==> config.mk <==
export PLATFORM = ihp-sg13g2
export DESIGN_NAME = pulse_stretcher
export DESIGN_NICKNAME = d
export VERILOG_FILES = /design/src/rtl/pulse_stretcher_pkg.sv /design/src/rtl/pulse_stretcher_ch.sv /design/src/rtl/pulse_stretcher.sv
export SDC_FILE = /design/constraint.sdc
export NUM_CORES = 1
export LEC_CHECK = 0
export BUFFER_PORTS_ARGS = -buffer_cell sg13g2_buf_4
export CAP_MARGIN = 20
export CORE_AREA = 18 18 81 84
export DETAILED_ROUTE_END_ITERATION = 10
export DIE_AREA = 0 0 99 102
export HOLD_SLACK_MARGIN = 0.06
export PLACE_DENSITY = 0.49
export SYNTH_ARGS = -nofsm -noshare
export SYNTH_HDL_FRONTEND = slang
export SYNTH_SLANG_ARGS = --single-unit
==> constraint.sdc <==
create_clock -name clk -period 1.7 [get_ports clk]
set_input_delay 0.255 -clock clk [delete_from_list [all_inputs] [get_ports clk]]
set_output_delay 0.255 -clock clk [all_outputs]
set_load 0.005 [all_outputs]
==> src/rtl/pulse_stretcher_pkg.sv <==
// Shared types and constants for the pulse stretcher: channel state encoding,
// counter width helper and default stretch lengths for LED/buzzer channels.
package pulse_stretcher_pkg;

  typedef enum logic {
    ST_IDLE   = 1'b0,
    ST_ACTIVE = 1'b1
  } ch_state_e;

  localparam int unsigned CLK_HZ            = 50_000_000;
  localparam int unsigned STRETCH_LED_100MS = CLK_HZ / 10;
  localparam int unsigned STRETCH_BEEP_50MS = CLK_HZ / 20;

  // Down-counter width for a window of n cycles; never narrower than 1 bit.
  function automatic int unsigned cnt_width(input int unsigned n);
    return (n <= 1) ? 1 : $clog2(n);
  endfunction

endpackage

==> src/rtl/pulse_stretcher_ch.sv <==
// Single stretcher channel: holds level high for STRETCH cycles per trigger and
// pulses done for one cycle when the window closes.
module pulse_stretch_ch
  import pulse_stretcher_pkg::*;
#(
  parameter int unsigned STRETCH   = 1000,
  parameter bit          RETRIGGER = 1'b1
) (
  input  logic clk,
  input  logic rst_n,
  input  logic trig,
  output logic level,
  output logic busy,
  output logic done
);

  localparam int unsigned      CNT_W  = cnt_width(STRETCH);
  localparam logic [CNT_W-1:0] RELOAD = CNT_W'(STRETCH - 1);

  ch_state_e        r_state, w_state_next;
  logic [CNT_W-1:0] r_cnt, w_cnt_next;
  logic             r_done, w_done_next;

  always_ff @(posedge clk or negedge rst_n) begin
    if (!rst_n) begin
      r_state <= ST_IDLE;
      r_cnt   <= '0;
      r_done  <= 1'b0;
    end else begin
      r_state <= w_state_next;
      r_cnt   <= w_cnt_next;
      r_done  <= w_done_next;
    end
  end

  always_comb begin
    w_state_next = r_state;
    w_cnt_next   = r_cnt;
    w_done_next  = 1'b0;
    case (r_state)
      ST_IDLE: begin
        if (trig) begin
          w_state_next = ST_ACTIVE;
          w_cnt_next   = RELOAD;
        end
      end
      ST_ACTIVE: begin
        // A reload wins over expiry, so a trigger on the last cycle extends the window.
        if (RETRIGGER && trig) begin
          w_cnt_next = RELOAD;
        end else if (r_cnt == '0) begin
          w_state_next = ST_IDLE;
          w_done_next  = 1'b1;
        end else begin
          w_cnt_next = r_cnt - CNT_W'(1);
        end
      end
      default: w_state_next = ST_IDLE;
    endcase
  end

  assign level = (r_state == ST_ACTIVE);
  assign busy  = level;
  assign done  = r_done;

endmodule

==> src/rtl/pulse_stretcher.sv <==
// WIDTH independent pulse stretcher channels sharing only clock and reset.
module pulse_stretcher
  import pulse_stretcher_pkg::*;
#(
  parameter int unsigned WIDTH     = 1,
  parameter int unsigned STRETCH   = 1000,
  parameter bit          RETRIGGER = 1'b1
) (
  input  logic             clk,
  input  logic             rst_n,
  input  logic [WIDTH-1:0] trig,
  output logic [WIDTH-1:0] level,
  output logic [WIDTH-1:0] busy,
  output logic [WIDTH-1:0] done
);

  generate
    for (genvar gi = 0; gi < WIDTH; gi++) begin : g_ch
      pulse_stretch_ch #(
        .STRETCH  (STRETCH),
        .RETRIGGER(RETRIGGER)
      ) u_ch (
        .clk  (clk),
        .rst_n(rst_n),
        .trig (trig[gi]),
        .level(level[gi]),
        .busy (busy[gi]),
        .done (done[gi])
      );
    end
  endgenerate

endmodule

==> ihp-sg13g2_excerpts/config.mk <==
# Some lines of ihp-sg13g2/config.mk
# A value set with ?= is a default, which the design's own settings replace.
export DONT_USE_CELLS += \
sg13g2_lgcp_1 \
sg13g2_sighold \
sg13g2_slgcp_1 \
sg13g2_dfrbp_2
export CORE_MARGIN ?= 17.5
export PLACE_DENSITY ?= 0.65
export MIN_ROUTING_LAYER    ?= Metal2
export MAX_ROUTING_LAYER    ?= Metal5
==> ihp-sg13g2_excerpts/tech.lef <==
# Some lines of ihp-sg13g2/lef/sg13g2_tech.lef
LAYER Metal1
  TYPE ROUTING ;
  DIRECTION HORIZONTAL ;
  PITCH 0.42 ;
  WIDTH 0.16 ;
END Metal1
LAYER Metal2
  TYPE ROUTING ;
  DIRECTION VERTICAL ;
  PITCH 0.48 ;
  WIDTH 0.20 ;
END Metal2
LAYER Metal3
  TYPE ROUTING ;
  DIRECTION HORIZONTAL ;
  PITCH 0.42 ;
  WIDTH 0.20 ;
END Metal3
LAYER Metal4
  TYPE ROUTING ;
  DIRECTION VERTICAL ;
  PITCH 0.48 ;
  WIDTH 0.20 ;
END Metal4
LAYER Metal5
  TYPE ROUTING ;
  DIRECTION HORIZONTAL ;
  PITCH 0.42 ;
  WIDTH 0.20 ;
END Metal5
# Some lines of ihp-sg13g2/lef/sg13g2_stdcell.lef
SITE CoreSite
  CLASS CORE ;
  SIZE 0.48 BY 3.78 ;
END CoreSite
==> ihp-sg13g2_excerpts/setRC.tcl <==
# Some lines of ihp-sg13g2/setRC.tcl
# kohm/um and pF/um, for estimates until the routed wires are extracted.
set_layer_rc -layer Metal2 -resistance 2.53519E-03 -capacitance 1.69121E-04
set_layer_rc -layer Metal3 -resistance 1.54329E-03 -capacitance 1.82832E-04
set_layer_rc -layer Metal4 -resistance 6.31424E-04 -capacitance 1.66454E-04
set_layer_rc -layer Metal5 -resistance 6.84051E-04 -capacitance 8.57431E-05
set_wire_rc -signal -resistance 2.07259E-03 -capacitance 1.73072E-04
set_wire_rc -clock -resistance 2.48603E-03 -capacitance 1.44812E-04
==> ihp-sg13g2_excerpts/cells.lib <==
/* Excerpt of the cell library that the flow read, with its values unchanged. Cells: for some kinds
   of gate, the type with the most total area after synthesis of run 1. It also covers part of the
   worst setup path after synthesis of run 1. Some of that path's arcs have their delay table, with
   only the index points near the path's slews and loads. The other tables are samples, cut to their
   first index points. Other cells, attributes and tables are omitted. */
/* ihp-sg13g2/lib/sg13g2_stdcell_typ_1p20V_25C.lib */
library (sg13g2_stdcell_typ_1p20V_25C) {
  delay_model : table_lookup;
  capacitive_load_unit (1,pf);
  leakage_power_unit : "1pW";
  time_unit : "1ns";
  voltage_unit : "1V";
  nom_temperature : 25;
  nom_voltage : 1.2;
  operating_conditions (sg13g2_stdcell_typ_1p20V_25C) {
    process : 1;
    temperature : 25;
    voltage : 1.2;
  }
  power_lut_template (POWER_7x7ds1) {
    variable_1 : input_transition_time;
    variable_2 : total_output_net_capacitance;
  }
  lu_table_template (TIMING_DELAY_7x7ds1) {
    variable_1 : input_net_transition;
    variable_2 : total_output_net_capacitance;
  }
  power_lut_template (passive_POWER_7x1ds1) {
    variable_1 : input_transition_time;
  }
  cell (sg13g2_a21oi_1) {
    area : 9.072;
    cell_leakage_power : 114.477;
    pin (Y) {
      direction : "output";
      function : "!((A1*A2)+B1)";
    }
    pin (A1) {
      direction : "input";
      capacitance : 0.00301392;
    }
    pin (A2) {
      direction : "input";
      capacitance : 0.00304949;
    }
    pin (B1) {
      direction : "input";
      capacitance : 0.00287829;
    }
  }
  cell (sg13g2_dfrbpq_1) {
    area : 48.9888;
    cell_leakage_power : 510.516;
    pin (Q) {
      direction : "output";
      function : "IQ";
      timing () {
        related_pin : "CLK";
        timing_sense : non_unate;
        timing_type : rising_edge;
        cell_fall (TIMING_DELAY_7x7ds1) {
          index_1 ("0.0186, 0.0966");
          index_2 ("0.001, 0.0234, 0.039");
          values ( \
            "0.154285, 0.209118, 0.243731", \
            "0.191894, 0.246853, 0.281603" \
          );
        }
      }
    }
    pin (CLK) {
      direction : "input";
      capacitance : 0.00276968;
      internal_power () {
        rise_power (passive_POWER_7x1ds1) {
          index_1 ("0.0186, 0.0966");
          values ( \
            "0.0110468, 0.0106605" \
          );
        }
      }
    }
    pin (D) {
      direction : "input";
      capacitance : 0.00141962;
    }
    pin (RESET_B) {
      direction : "input";
      capacitance : 0.00508666;
    }
    ff (IQ,IQN) {
      clear : "RESET_B'";
      clocked_on : "CLK";
      next_state : "D";
    }
  }
  cell (sg13g2_nand3_1) {
    area : 9.072;
    pin (Y) {
      direction : "output";
      function : "!(A*B*C)";
      timing () {
        related_pin : "C";
        timing_sense : negative_unate;
        timing_type : combinational;
        cell_rise (TIMING_DELAY_7x7ds1) {
          index_1 ("0.0186, 0.0966, 0.174");
          index_2 ("0.001, 0.0234");
          values ( \
            "0.0313866, 0.0958941", \
            "0.0617536, 0.139592", \
            "0.0792797, 0.175198" \
          );
        }
      }
    }
    pin (A) {
      direction : "input";
      capacitance : 0.00287977;
    }
    pin (B) {
      direction : "input";
      capacitance : 0.00300949;
    }
    pin (C) {
      direction : "input";
      capacitance : 0.00297917;
    }
  }
  cell (sg13g2_o21ai_1) {
    area : 9.072;
    cell_leakage_power : 126.64;
    pin (Y) {
      direction : "output";
      function : "!((A1+A2)*B1)";
      internal_power () {
        related_pin : "B1";
        rise_power (POWER_7x7ds1) {
          index_1 ("0.0186, 0.0966");
          index_2 ("0.001, 0.0234, 0.039");
          values ( \
            "0.00172614, 0.00224959, 0.00224182", \
            "0.00156982, 0.00200902, 0.00204874" \
          );
        }
      }
    }
    pin (A1) {
      direction : "input";
      capacitance : 0.00337155;
    }
    pin (A2) {
      direction : "input";
      capacitance : 0.0033406;
    }
    pin (B1) {
      direction : "input";
      capacitance : 0.00320963;
    }
  }
  cell (sg13g2_or4_1) {
    area : 14.5152;
    cell_leakage_power : 124.109;
    pin (X) {
      direction : "output";
      function : "(A+B+C+D)";
      timing () {
        related_pin : "A";
        timing_sense : positive_unate;
        timing_type : combinational;
        cell_fall (TIMING_DELAY_7x7ds1) {
          index_1 ("0.0186, 0.0966");
          index_2 ("0.001, 0.0234");
          values ( \
            "0.186325, 0.273292", \
            "0.21251, 0.299456" \
          );
        }
      }
      timing () {
        related_pin : "C";
        timing_sense : positive_unate;
        timing_type : combinational;
        cell_fall (TIMING_DELAY_7x7ds1) {
          index_1 ("0.0186, 0.0966");
          index_2 ("0.001, 0.0234, 0.039");
          values ( \
            "0.166238, 0.252877, 0.294672", \
            "0.191865, 0.279143, 0.320768" \
          );
        }
      }
    }
    pin (A) {
      direction : "input";
      capacitance : 0.00258785;
    }
    pin (B) {
      direction : "input";
      capacitance : 0.00249715;
    }
    pin (C) {
      direction : "input";
      capacitance : 0.00246439;
    }
    pin (D) {
      direction : "input";
      capacitance : 0.00238229;
    }
  }
}
Word level (Yosys, flattened, before mapping)
Cells that the tools add are included.

word-level totals
  register bits after elaboration = 12
  input port bits = 3
  output and inout port bits = 3
  word-level logic and storage cells = 20

operators by class
  $add $sub $neg = 1
  equality and inequality tests = 2
  muxes and demuxes = 11
  bitwise logic cells = 1
  reductions and logical operators = 2

operators with widths
  cell                                                                   number
  10-bit 2-to-1 mux                                                      3
  10-bit one-hot mux with 2 select lines                                 1
  10-bit zero test                                                       1
  10-bit by 1-bit subtractor with 10-bit output (second input constant)  1
  1-bit 2-to-1 mux                                                       6
  3-bit inequality test (second input constant)                          1
  2-bit inequality test (second input constant)                          1
  1-bit one-hot mux with 2 select lines                                  1
  2-bit AND reduction                                                    1
  1-bit inverter                                                         1

Logic depth before layout (Yosys ltp)
Gate-level depths: netlist of run 1.

  word-level depth = 4
  mapped depth = 4
  mapped depth without buffers = 4

Worst setup path before layout of run 1
No wires, ideal clock.

  kind = register -> register
  from = register g_ch[0].u_ch.r_cnt[4]
  to = register g_ch[0].u_ch.r_cnt[8]
  library setup time = 119 ps
  data arrival time = 846 ps
  data required time = 1581 ps
  slack = 735 ps
  cell stages (with the launch flop) = 5
  path buffers = 0
  clock period less this slack = 965 ps
  path through = dfrbpq_1 -> or4_1 -> or4_1 -> or4_1 -> nand3_1

between the ends
  cells in the longest elaborated chain, start to end = 4

RTL lines
  what                                           RTL line                  RTL
  from (decl)                                    pulse_stretcher_ch.sv:21  logic [CNT_W-1:0] r_cnt, w_cnt_next;
  from (signal assigned)                         pulse_stretcher_ch.sv:31  r_cnt <= w_cnt_next;
  10-bit by 1-bit subtractor with 10-bit output  pulse_stretcher_ch.sv:55  w_cnt_next = r_cnt - CNT_W'(1);
  10-bit 2-to-1 mux                              pulse_stretcher_ch.sv:51  end else if (r_cnt == '0) begin
  10-bit 2-to-1 mux                              pulse_stretcher_ch.sv:49  if (RETRIGGER && trig) begin
  10-bit one-hot mux with 2 select lines         pulse_stretcher_ch.sv:40  case (r_state)

Several ways; a longest one is shown, not always the timed one. The select of a mux whose other input is x is not followed.
A chain may end at the register's enable or synchronous reset.

Worst setup path after layout of run 1
  from = register g_ch[0].u_ch.r_cnt[3]
  to = register g_ch[0].u_ch.r_cnt[8]

The elaborated chain is that of the path after synthesis.

Cells and area after synthesis of run 1, for the excerpt's cell types
cells by type
  library cell      number  area of all instances (um^2)
  dfrbpq_1          12      587.9
  o21ai_1           8       72.6
  a21oi_1           7       63.5
  or4_1             4       58.1
  nand3_1           2       18.1
  other types (13)  22      206.8
  all cells         55      1007.0

Slew, load and delay along the worst setup path after synthesis of run 1
No wires, ideal clock.

start of the path
  kind = register -> register
  launch clock arrival = 0.0000 ns

arc by arc
  library cell  timing arc  transitions  slew at the input (ns)  fanout  load (pF)  cell delay (ns)  output arrival (ns)
  dfrbpq_1      CLK->Q      rise->fall   0.0000                  3       0.0088     0.1643           0.1643
  or4_1         A->X        fall->fall   0.0367                  4       0.0128     0.2381           0.4024
  or4_1         C->X        fall->fall   0.0732                  5       0.0139     0.2345           0.6369
  or4_1         D->X        fall->fall   0.0770                  1       0.0029     0.1673           0.8042
  nand3_1       C->Y        fall->rise   0.0417                  1       0.0014     0.0416           0.8458

at the end point
  data arrival time = 0.8458 ns
  data required time = 1.5810 ns
  slack = 0.7352 ns

==> out/results.tsv, run 1 <==
stage	metric	value	unit
route	TritonRoute pass-1 iters	4	
sta	post-route worst setup slack	0.629	ns
clock_network	H-Tree Depth	1	
global_routing	Total GRT Usage	0.0242	
synth	Mean Syn Cell Area	18.3	µm²
route	initial DRC count	35	
critical_path	CP Data Arrival Time	1.12	ns
placed_design	GP Congestion	0.436	
power	pwr/cell area	419	nW/µm²
route	antenna-violating nets left	0	
floorplan	row cnt	17	
critical_path	CP startpoint kind	register	
global_routing	largest net degree at the start of global routing	9	
power	maximum VDD drop	1.33	mV
route	Via Count	417	
global_routing	GRT overflow	0	
clock_network	Num CTS Buffers	3	
sta	final setup violation count	0	
critical_path	CP required	1.75	ns
synth	Synth Instances	55	
route	DRC viols	0	
route	wl on Metal2	808	µm
finish	Design Area, Final	1110	µm²
floorplan	Die Wd	99	µm
route	drt total wl	1470	µm
outcome	status	completed	
sta	Slew @ Worst Pin	0.183	ns
sta	Fin Setup TNS	0	ns
placed_design	Port-buffer cells	5	
finish	filler instances	279	
route	vias per std cell	6.52	
clock_network	TritonCTS clock tree	done	
finish	share of layout cells above drive strength 1	0.188	
finish	Core Util, Final	0.278	
sta	Final Hold Viols	0	
critical_path	Worst setup EP type	register	
clock_network	# hold bufs at CTS	0	
synth	Seq/Total Area, Yosys	0.584	
global_routing	initial antenna violation count	0	
clock_network	Post CTS Setup Buffer Count	0	
min_path	min-delay worst type	input pin to async pin	
clock_network	clk sinks	12	
placed_design	DP Area	1090	µm²
route	Metal4 Routed Length	8	µm
sta	fmax	0.933	GHz
synth	Syn Nets	58	
sta	fin crit share	0.630	
placed_design	post-detail-place hpwl	1080	µm
placed_design	DP Worst Slack	0.658	ns
clock_network	Reg clk slew, reported paths	0.07	ns
synth	YS warnings	1	
critical_path	class of the most critical setup path	register to register	
power	Static Leak	184	nW
sta	Max-slew headroom	0.927	
finish	footprint of the multi-input gates	396	µm²
sta	Period minus WS final	1.07	ns
floorplan	die area	10100	µm²
route	Wirelength per Cell	22.9	µm
synth	#FFs+latches synth	12	
synth	Mapped Area	1010	µm²
floorplan	Ports	6	
clock_network	Clock Root Buffer	buf_2	
floorplan	Die H	102	µm
sta	Fin Clk Skew	0.00221	ns
sta	pins over their fanout limit	0	
global_routing	vias in the first global route	475	
clock_network	clock latency on the worst-skew pair	0.16	ns
finish	Inserted Diodes	0	
finish	register area	588	µm²
route	Metal3 routed WL	649	µm
floorplan	Starting Density	0.251	
floorplan	core area	4010	µm²
synth	post-synth cell types	18	
flow_run	Max-cap violations	0	
sta	RSZ-0062 raised after global routing	no	
clock_network	clock tree buffer depth	2	
critical_path	CP max FO	5	
global_routing	first-pass GRT wire length	2640	µm
clock_network	post-CTS resize count	0	
finish	nets	69	
sta	Pins Over Slew Limit	0	
finish	Layout area overhead	10.6	%
floorplan	Tapcells	0	
==> final timing paths <==
path,startpoint,end,slack (ns),cells past startpoint
worst min-delay path,rst_n,g_ch[0].u_ch.r_cnt[1],0.29,1
worst max register to register,g_ch[0].u_ch.r_cnt[3],g_ch[0].u_ch.r_cnt[8],0.63,4
min in group clk,trig,g_ch[0].u_ch.r_cnt[9],0.31,3
worst max-delay path,g_ch[0].u_ch.r_cnt[3],g_ch[0].u_ch.r_cnt[8],0.63,4
max in group asynchronous,rst_n,g_ch[0].u_ch.r_cnt[9],1.16,2
worst min register to register,g_ch[0].u_ch.r_cnt[3],g_ch[0].u_ch.r_cnt[3],0.32,2
==> cell families (layout without fill, tap and decap cells) <==
kind of cell / after synthesis / in the layout / share of synthesized area
buffers and inverters: 4 / 13 / 0.0234
DFF: 12 / 12 / 0.584
AOI/OAI and AO/OA: 15 / 15 / 0.135
and+or+nand+nor: 24 / 24 / 0.258
==> critical path: stages (launching register included) <==
cell	delay, ns
dfrbpq_1	0.21
or4_1	0.26
or4_1	0.27
or4_1	0.18
nand3_1	0.05
==> sequential cells by signal (all words and copies together) (netlist names) <==
| signal | cells |
|---|---|
| g_ch.u_ch.busy | 1 |
| g_ch.u_ch.done | 1 |
| g_ch.u_ch.r_cnt | 10 |
==> Yosys cell counts (all sizes together) <==
cell type	number	area, µm²
inv	3	16.3
a21oi	7	63.5
nor3	2	25.4
buf	1	7.26
or3	3	39.9
nand2b	4	41.7
or2	3	29.0
nand3	2	18.1
dfrbpq	12	588
nand2	4	29.0
nor2	1	7.26
or4	4	58.1
o21ai	8	72.6
nor4	1	10.9
==> cell usage in the layout (no fill, tap or decap), drive strengths merged <==
master	synthesis	layout
nand2b	4	4
nor2	1	1
nor3	2	2
inv	3	3
nand3	2	2
buf	1	10
or3	3	3
nor4	1	1
or4	4	4
nand2	4	4
dfrbpq	12	12
a21oi	7	7
o21ai	8	8
or2	3	3
==> metrics by stage <==
stage | hold slack, ns | total power, mW | instances
6_report | 0.295 | 0.467 | 64
4_1_cts | 0.289 | 0.473 | 64
3_3_place_gp | 0.304 | 0.383 | 61
2_1_floorplan | 0.276 | 0.373 | 55
5_1_grt | 0.277 | 0.484 | 64
3_5_place_dp | 0.306 | 0.384 | 61
==> area by class of cell <==
| class | instances | area share |
|---|---|---|
| Timing Repair Buffer | 7 | 0.0782 |
| Inverter | 3 | 0.0147 |
| Multi-Input combinational cell | 39 | 0.355 |
| Sequential cell | 12 | 0.528 |
| Clock buffer | 3 | 0.0244 |
==> per-layer routing <==
| metal | track usage | part of all wire | vias to the layer above |
|---|---|---|---|
| Metal3 | 0.0386 | 0.44 | 3 |
| Metal2 | 0.0602 | 0.55 | 188 |
| Metal4 | 0 | 0.0055 | 0 |
| Metal5 | 0 | 0 | - |
| Metal1 | - | - | 226 |
==> report_power, final <==
part	internal, mW	total, mW	switching, mW
Clock	0.0353	0.0896	0.0541
Combinational	0.00599	0.0161	0.0101
Sequential	0.358	0.361	0.00300
Power figures use the tool's default switching activity.
==> run 2: changes to the inputs <==
==> constraint.sdc (replaced) <==
create_clock -name clk -period 1 [get_ports clk]
set_input_delay 0.15 -clock clk [delete_from_list [all_inputs] [get_ports clk]]
set_output_delay 0.15 -clock clk [all_outputs]
set_load 0.005 [all_outputs]
==> run 2 against run 1 <==
Sequential cell count stayed put. Sequential power is 70% higher. The run now ends with negative setup slack unresolved. Critical path type unchanged. Hold slack worse by 0.14 ns. Fmax is 5.8% higher. Combinational power is 98% higher. Global-route usage is 0.15 points higher. Sequential share of layout area is 2.8 points lower. Wire length is 11% higher. Total power is 71% higher. Setup slack worse by 0.64 ns. Critical endpoint is now g_ch[0].u_ch.r_cnt[6]. Clock power is 73% higher.
==> out/results.tsv, run 2 (synthesis gave the netlist of run 1 again) <==
stage	metric	value	unit
outcome	status	finished, violations left	
outcome	failing checks	negative setup slack	
critical_path	Largest stage delay, worst path	0.22	ns
critical_path	CP max FO	2	
route	Wirelength per Cell	22.6	µm
route	DRC viols	0	
sta	Final Hold Viols	0	
power	Sw Ratio	0.147	
power	Static Leak	179	nW
route	initial DRC count	67	
finish	nets	77	
placed_design	post-detail-place hpwl	1170	µm
floorplan	Ports	6	
clock_network	Clock Root Buffer	buf_2	
clock_network	Num CTS Buffers	3	
sta	Max-slew headroom	0.922	
global_routing	vias in the first global route	463	
sta	Fin Clk Skew	0.00104	ns
sta	RSZ-0062 raised after global routing	yes	
placed_design	GP Congestion	0.436	
min_path	Worst Hold End	g_ch[0].u_ch.r_cnt[0]	
critical_path	class of the most critical setup path	register to register	
power	maximum VDD drop	2.34	mV
min_path	Hold Path Cell Cnt	3	
placed_design	Port-buffer cells	5	
global_routing	initial antenna violation count	0	
power	pwr/cell area	674	nW/µm²
finish	Design Area, Final	1190	µm²
global_routing	Total GRT Usage	0.0257	
power	P_sw	117	µW
floorplan	Die H	102	µm
finish	share of layout cells above drive strength 1	0.236	
critical_path	Worst R2R Path Depth	5	
critical_path	CP startpoint kind	register	
finish	commonest non-fill, non-tap cell in the layout	buf_1	
sta	final setup violation count	3	
clock_network	H-Tree Depth	1	
clock_network	clk sinks	12	
placed_design	DP Cell Count	65	
clock_network	clock latency on the worst-skew pair	0.17	ns
power	Clk network pwr share	0.193	
route	antenna-violating nets left	0	
sta	Slew @ Worst Pin	0.196	ns
placed_design	DP Area	1120	µm²
critical_path	Worst setup EP type	register	
route	vias per std cell	6.19	
critical_path	FF-to-FF Start	g_ch[0].u_ch.r_cnt[3]	
power	combinational share of power	0.040	
floorplan	Die Wd	99	µm
sta	post-route worst setup slack	-0.0125	ns
critical_path	CP Data Arrival Time	1.05	ns
finish	Layout area overhead	17.8	%
route	drt total wl	1620	µm
critical_path	slowest CP cell	or4_1	
sta	fmax	0.988	GHz
clock_network	clock tree buffer depth	2	
critical_path	CP required	1.04	ns
sta	fin crit share	1.01	
floorplan	row cnt	17	
finish	fin cells	72	
critical_path	r2r endpoint	g_ch[0].u_ch.r_cnt[6]	
clock_network	# hold bufs at CTS	0	
sta	Pins Over Slew Limit	0	
floorplan	Tapcells	0	
critical_path	flop2flop setup slack	-0.01	ns
route	Via Count	446	
critical_path	CP Cell Sequence	or4_1 -> buf_1 -> or3_2 -> nand2b_1 -> o21ai_1	
finish	Inserted Diodes	0	
global_routing	largest net degree at the start of global routing	9	
sta	Period minus WS final	1.01	ns
power	sequential power share	0.767	
floorplan	die area	10100	µm²
finish	Reg with most FFs	g_ch.u_ch.r_cnt	
route	TritonRoute pass-1 iters	4	
sta	pins over their fanout limit	0	
finish	most frequent cells in the layout	buf_1, dfrbpq_1, o21ai_1	
min_path	min-delay src	trig	
floorplan	core area	4010	µm²
min_path	min-delay worst type	input pin to register	
global_routing	GRT overflow	0	
flow_run	Max-cap violations	0	
power	internal power	682	µW
finish	Largest register FFs	10	
clock_network	TritonCTS clock tree	done	
clock_network	Reg clk slew, reported paths	0.07	ns
global_routing	first-pass GRT wire length	2710	µm
floorplan	Starting Density	0.251	
run 2: cell types whose count changed in the layout (fill, tap and decap cells not counted), sizes merged:
cell,before,now
buf,10,18
run 2: worst max-delay path by stage:
stage / startpoint / endpoint / slack, ns / depth (start not counted)
6_report: g_ch[0].u_ch.r_cnt[3] / g_ch[0].u_ch.r_cnt[6] / -0.01 / 5
5_1_grt: g_ch[0].u_ch.r_cnt[4] / g_ch[0].u_ch.r_cnt[6] / -0.08 / 5
4_1_cts: g_ch[0].u_ch.r_cnt[3] / g_ch[0].u_ch.r_cnt[8] / 0.004 / 4
3_5_place_dp: g_ch[0].u_ch.r_cnt[4] / g_ch[0].u_ch.r_cnt[8] / -0.006 / 4
3_3_place_gp: g_ch[0].u_ch.r_cnt[3] / g_ch[0].u_ch.r_cnt[8] / 0.01 / 4
2_1_floorplan: g_ch[0].u_ch.r_cnt[4] / g_ch[0].u_ch.r_cnt[8] / 0.04 / 4
run 2: timing repair:
item / in CTS / in global routing
gates resized for setup: 2 / 3
cloned: 0 / 0
setup buffers: 2 / 2
pin swaps: 1 / 5
hold endpoints to repair: 0 / 0
setup endpoints to repair: 2 / 8
run 2: worst max-delay path, delay by kind of cell, from the launching register on:
family,cells,cell delay (ns)
AOI/OAI and AO/OA,1,0.10
buffers and inverters,1,0.08
DFF,1,0.20
and+or+nand+nor,3,0.50
run 2: per-stage QoR:
| step | setup TNS (ns) | util | total power, mW | hold WS (ns) | setup WS, ns |
|---|---|---|---|---|---|
| global placement | 0 | 0.278 | 0.655 | 0.314 | 0.0100 |
| detailed placement | -0.00644 | 0.278 | 0.654 | 0.306 | -0.00644 |
| floorplan | 0 | - | 0.634 | 0.203 | 0.0352 |
| CTS | 0 | 0.290 | 0.808 | 0.151 | 0.00414 |
| finish | -0.0163 | 0.296 | 0.800 | 0.156 | -0.0125 |
| global route | -0.339 | 0.296 | 0.837 | 0.143 | -0.0790 |
run 2: metal layers:
metal,share of wire,wire length [µm],global-route usage,up-vias
Metal4,0.018,29,0,0
Metal3,0.41,666,0.0357,8
Metal2,0.57,928,0.0705,195
Metal5,0,0,0,-
Metal1,-,-,-,243
run 2: power by group through the flow:
stage | combinational (mW) | sequential, mW | clock, mW
after floorplan | 0.0106 | 0.623 | 0
after global placement | 0.0318 | 0.623 | 0
after detailed placement | 0.0312 | 0.623 | 0
after CTS | 0.0315 | 0.612 | 0.165
after global routing | 0.0362 | 0.611 | 0.190
final | 0.0319 | 0.613 | 0.155
run 2: cell type report:
cell class	instances	area [µm²]
multi-input combinational	39	405
timing repair buffer	15	145
inverter	3	16.3
fill	280	2820
clock buffer	3	27.2
sequential	12	593
==> run 3: changes to the inputs <==
--- a/config.mk
+++ b/config.mk
@@ -7,11 +7,12 @@
 export LEC_CHECK = 0
 export BUFFER_PORTS_ARGS = -buffer_cell sg13g2_buf_4
 export CAP_MARGIN = 20
-export CORE_AREA = 18 18 81 84
+export CORE_AREA = 20 20 83 86
 export DETAILED_ROUTE_END_ITERATION = 10
-export DIE_AREA = 0 0 99 102
+export DIE_AREA = 0 0 103 106
 export HOLD_SLACK_MARGIN = 0.06
 export PLACE_DENSITY = 0.49
+export SKIP_CTS_REPAIR_TIMING = 1
 export SYNTH_ARGS = -nofsm -noshare
 export SYNTH_HDL_FRONTEND = slang
 export SYNTH_SLANG_ARGS = --single-unit
==> run 3 against run 2 <==
The flow now finishes without violations. Total power about the same. Clock power decreased by 3%. Sequential share of layout area decreased by 0.46 points. Clock-buffer cell count unchanged. Hold slack got worse by 0.027 ns. Register-to-register slack improved by 0.03 ns. Wire length decreased by 0.86%. Clock skew increased by 0.0021 ns. Largest cell class unchanged. Largest power group unchanged.
==> out/results.tsv, run 3 (synthesis gave the netlist of run 1 again) <==
stage	metric	value	unit
outcome	status	completed	
sta	final setup violation count	0	
critical_path	FF-to-FF Start	g_ch[0].u_ch.r_cnt[1]	
global_routing	GRT overflow	0	
critical_path	CP max FO	3	
power	Static Leak	166	nW
finish	fin cells	74	
clock_network	clock tree buffer depth	2	
floorplan	Die H	106	µm
finish	share of layout cells above drive strength 1	0.216	
floorplan	die area	10900	µm²
sta	Period minus WS final	0.987	ns
min_path	min-delay src	trig	
floorplan	Die Wd	103	µm
sta	fin crit share	0.987	
sta	Final Hold Viols	0	
global_routing	Total GRT Usage	0.0237	
route	DRC viols	0	
placed_design	DP Area	1140	µm²
critical_path	r2r endpoint	g_ch[0].u_ch.r_cnt[5]	
power	pwr/cell area	669	nW/µm²
floorplan	Ports	6	
global_routing	first-pass GRT wire length	2760	µm
critical_path	flop2flop setup slack	0.01	ns
sta	Fin Clk Skew	0.00315	ns
critical_path	CP required	1.05	ns
route	drt total wl	1610	µm
finish	Inserted Diodes	0	
clock_network	clock latency on the worst-skew pair	0.16	ns
sta	Pins Over Slew Limit	0	
floorplan	Starting Density	0.267	
critical_path	Worst R2R Path Depth	6	
clock_network	clk sinks	12	
finish	Reg with most FFs	g_ch.u_ch.r_cnt	
placed_design	GP Congestion	0.472	
clock_network	TritonCTS clock tree	done	
sta	pins over their fanout limit	0	
finish	Layout area overhead	18.6	%
global_routing	initial antenna violation count	0	
global_routing	largest net degree at the start of global routing	9	
critical_path	CP startpoint kind	register	
sta	RSZ-0062 raised after global routing	yes	
route	Via Count	448	
min_path	Hold Path Cell Cnt	2	
critical_path	CP Data Arrival Time	1.04	ns
sta	Max-slew headroom	0.918	
critical_path	class of the most critical setup path	register to register	
finish	register area	591	µm²
clock_network	Num CTS Buffers	3	
finish	Design Area, Final	1190	µm²
placed_design	DP Cell Count	68	
finish	most frequent cells in the layout	dfrbpq_1, buf_1, o21ai_1	
route	vias per std cell	6.05	
floorplan	row cnt	16	
placed_design	Port-buffer cells	5	
critical_path	Worst setup EP type	register	
clock_network	Clock Root Buffer	buf_2	
route	Wirelength per Cell	21.8	µm
power	maximum VDD drop	2.42	mV
flow_run	Max-cap violations	0	
min_path	Worst Hold End	g_ch[0].u_ch.r_cnt[3]	
route	antenna-violating nets left	0	
min_path	min-delay worst type	input pin to register	
finish	footprint of the multi-input gates	396	µm²
finish	nets	79	
floorplan	Tapcells	0	
route	TritonRoute pass-1 iters	4	
clock_network	Reg clk slew, reported paths	0.07	ns
placed_design	post-detail-place hpwl	1240	µm
finish	filler instances	246	
route	initial DRC count	37	
finish	Core Util, Final	0.316	
clock_network	H-Tree Depth	1	
sta	fmax	1.01	GHz
sta	Slew @ Worst Pin	0.206	ns
global_routing	vias in the first global route	471	
finish	Largest register FFs	10	
floorplan	core area	3770	µm²
==> run 3: cell types whose count changed in the layout (fill, tap and decap cells not counted) <==
cell / before / now
buf_2: 3 / 5
dfrbpq_1: 9 / 10
dfrbpq_2: 3 / 2
a21oi_1: 6 / 7
a21oi_2: 1 / 0
nand2_1: 3 / 4
nand2_2: 1 / 0
==> run 3: cell type report <==
class | count | area share
Multi-Input combinational cell | 39 | 0.331
Timing Repair Buffer | 17 | 0.137
Inverter | 3 | 0.0137
Clock buffer | 3 | 0.0228
Sequential cell | 12 | 0.495
==> run 3: worst max-delay path, stage by stage, from the launching register on <==
cell and delay (ns):
dfrbpq_1 0.19, or4_1 0.22, buf_2 0.09, or3_2 0.16, nand2b_1 0.10, buf_1 0.08, nand2_1 0.03
==> run 3: where the power goes <==
| part | switching (mW) | internal, mW |
|---|---|---|
| Combinational | 0.0210 | 0.0144 |
| Sequential | 0.00309 | 0.609 |
| Clock | 0.0909 | 0.0600 |
| Total | 0.115 | 0.684 |
==> run 3: routing by layer <==
| layer | up-vias | routed length [µm] | track usage | part of all wire |
|---|---|---|---|---|
| Metal1 | 243 | - | - | - |
| Metal2 | 203 | 855 | 0.0570 | 0.53 |
| Metal3 | 2 | 741 | 0.0402 | 0.46 |
| Metal4 | 0 | 13 | 0 | 0.0081 |
| Metal5 | - | 0 | 0 | 0 |
==> run 3: worst max-delay path by stage <==
stage	start	endpoint	slack, ns
after floorplan	g_ch[0].u_ch.r_cnt[4]	g_ch[0].u_ch.r_cnt[8]	0.04
after global placement	g_ch[0].u_ch.r_cnt[4]	g_ch[0].u_ch.r_cnt[6]	0.02
after detailed placement	g_ch[0].u_ch.r_cnt[4]	g_ch[0].u_ch.r_cnt[6]	-0.004
after CTS	g_ch[0].u_ch.r_cnt[4]	g_ch[0].u_ch.r_cnt[6]	-0.03
after global routing	g_ch[0].u_ch.r_cnt[3]	g_ch[0].u_ch.r_cnt[6]	-0.07
final	g_ch[0].u_ch.r_cnt[1]	g_ch[0].u_ch.r_cnt[5]	0.01
==> run 3: per-stage QoR <==
step,power (mW),setup slack (ns),hold slack (ns),TNS [ns]
6_report,0.799,0.0129,0.129,0
5_1_grt,0.826,-0.0688,0.113,-0.162
4_1_cts,0.802,-0.0309,0.121,-0.0350
3_5_place_dp,0.656,-0.00425,0.306,-0.00425
3_3_place_gp,0.656,0.0186,0.302,0
2_1_floorplan,0.634,0.0352,0.203,0
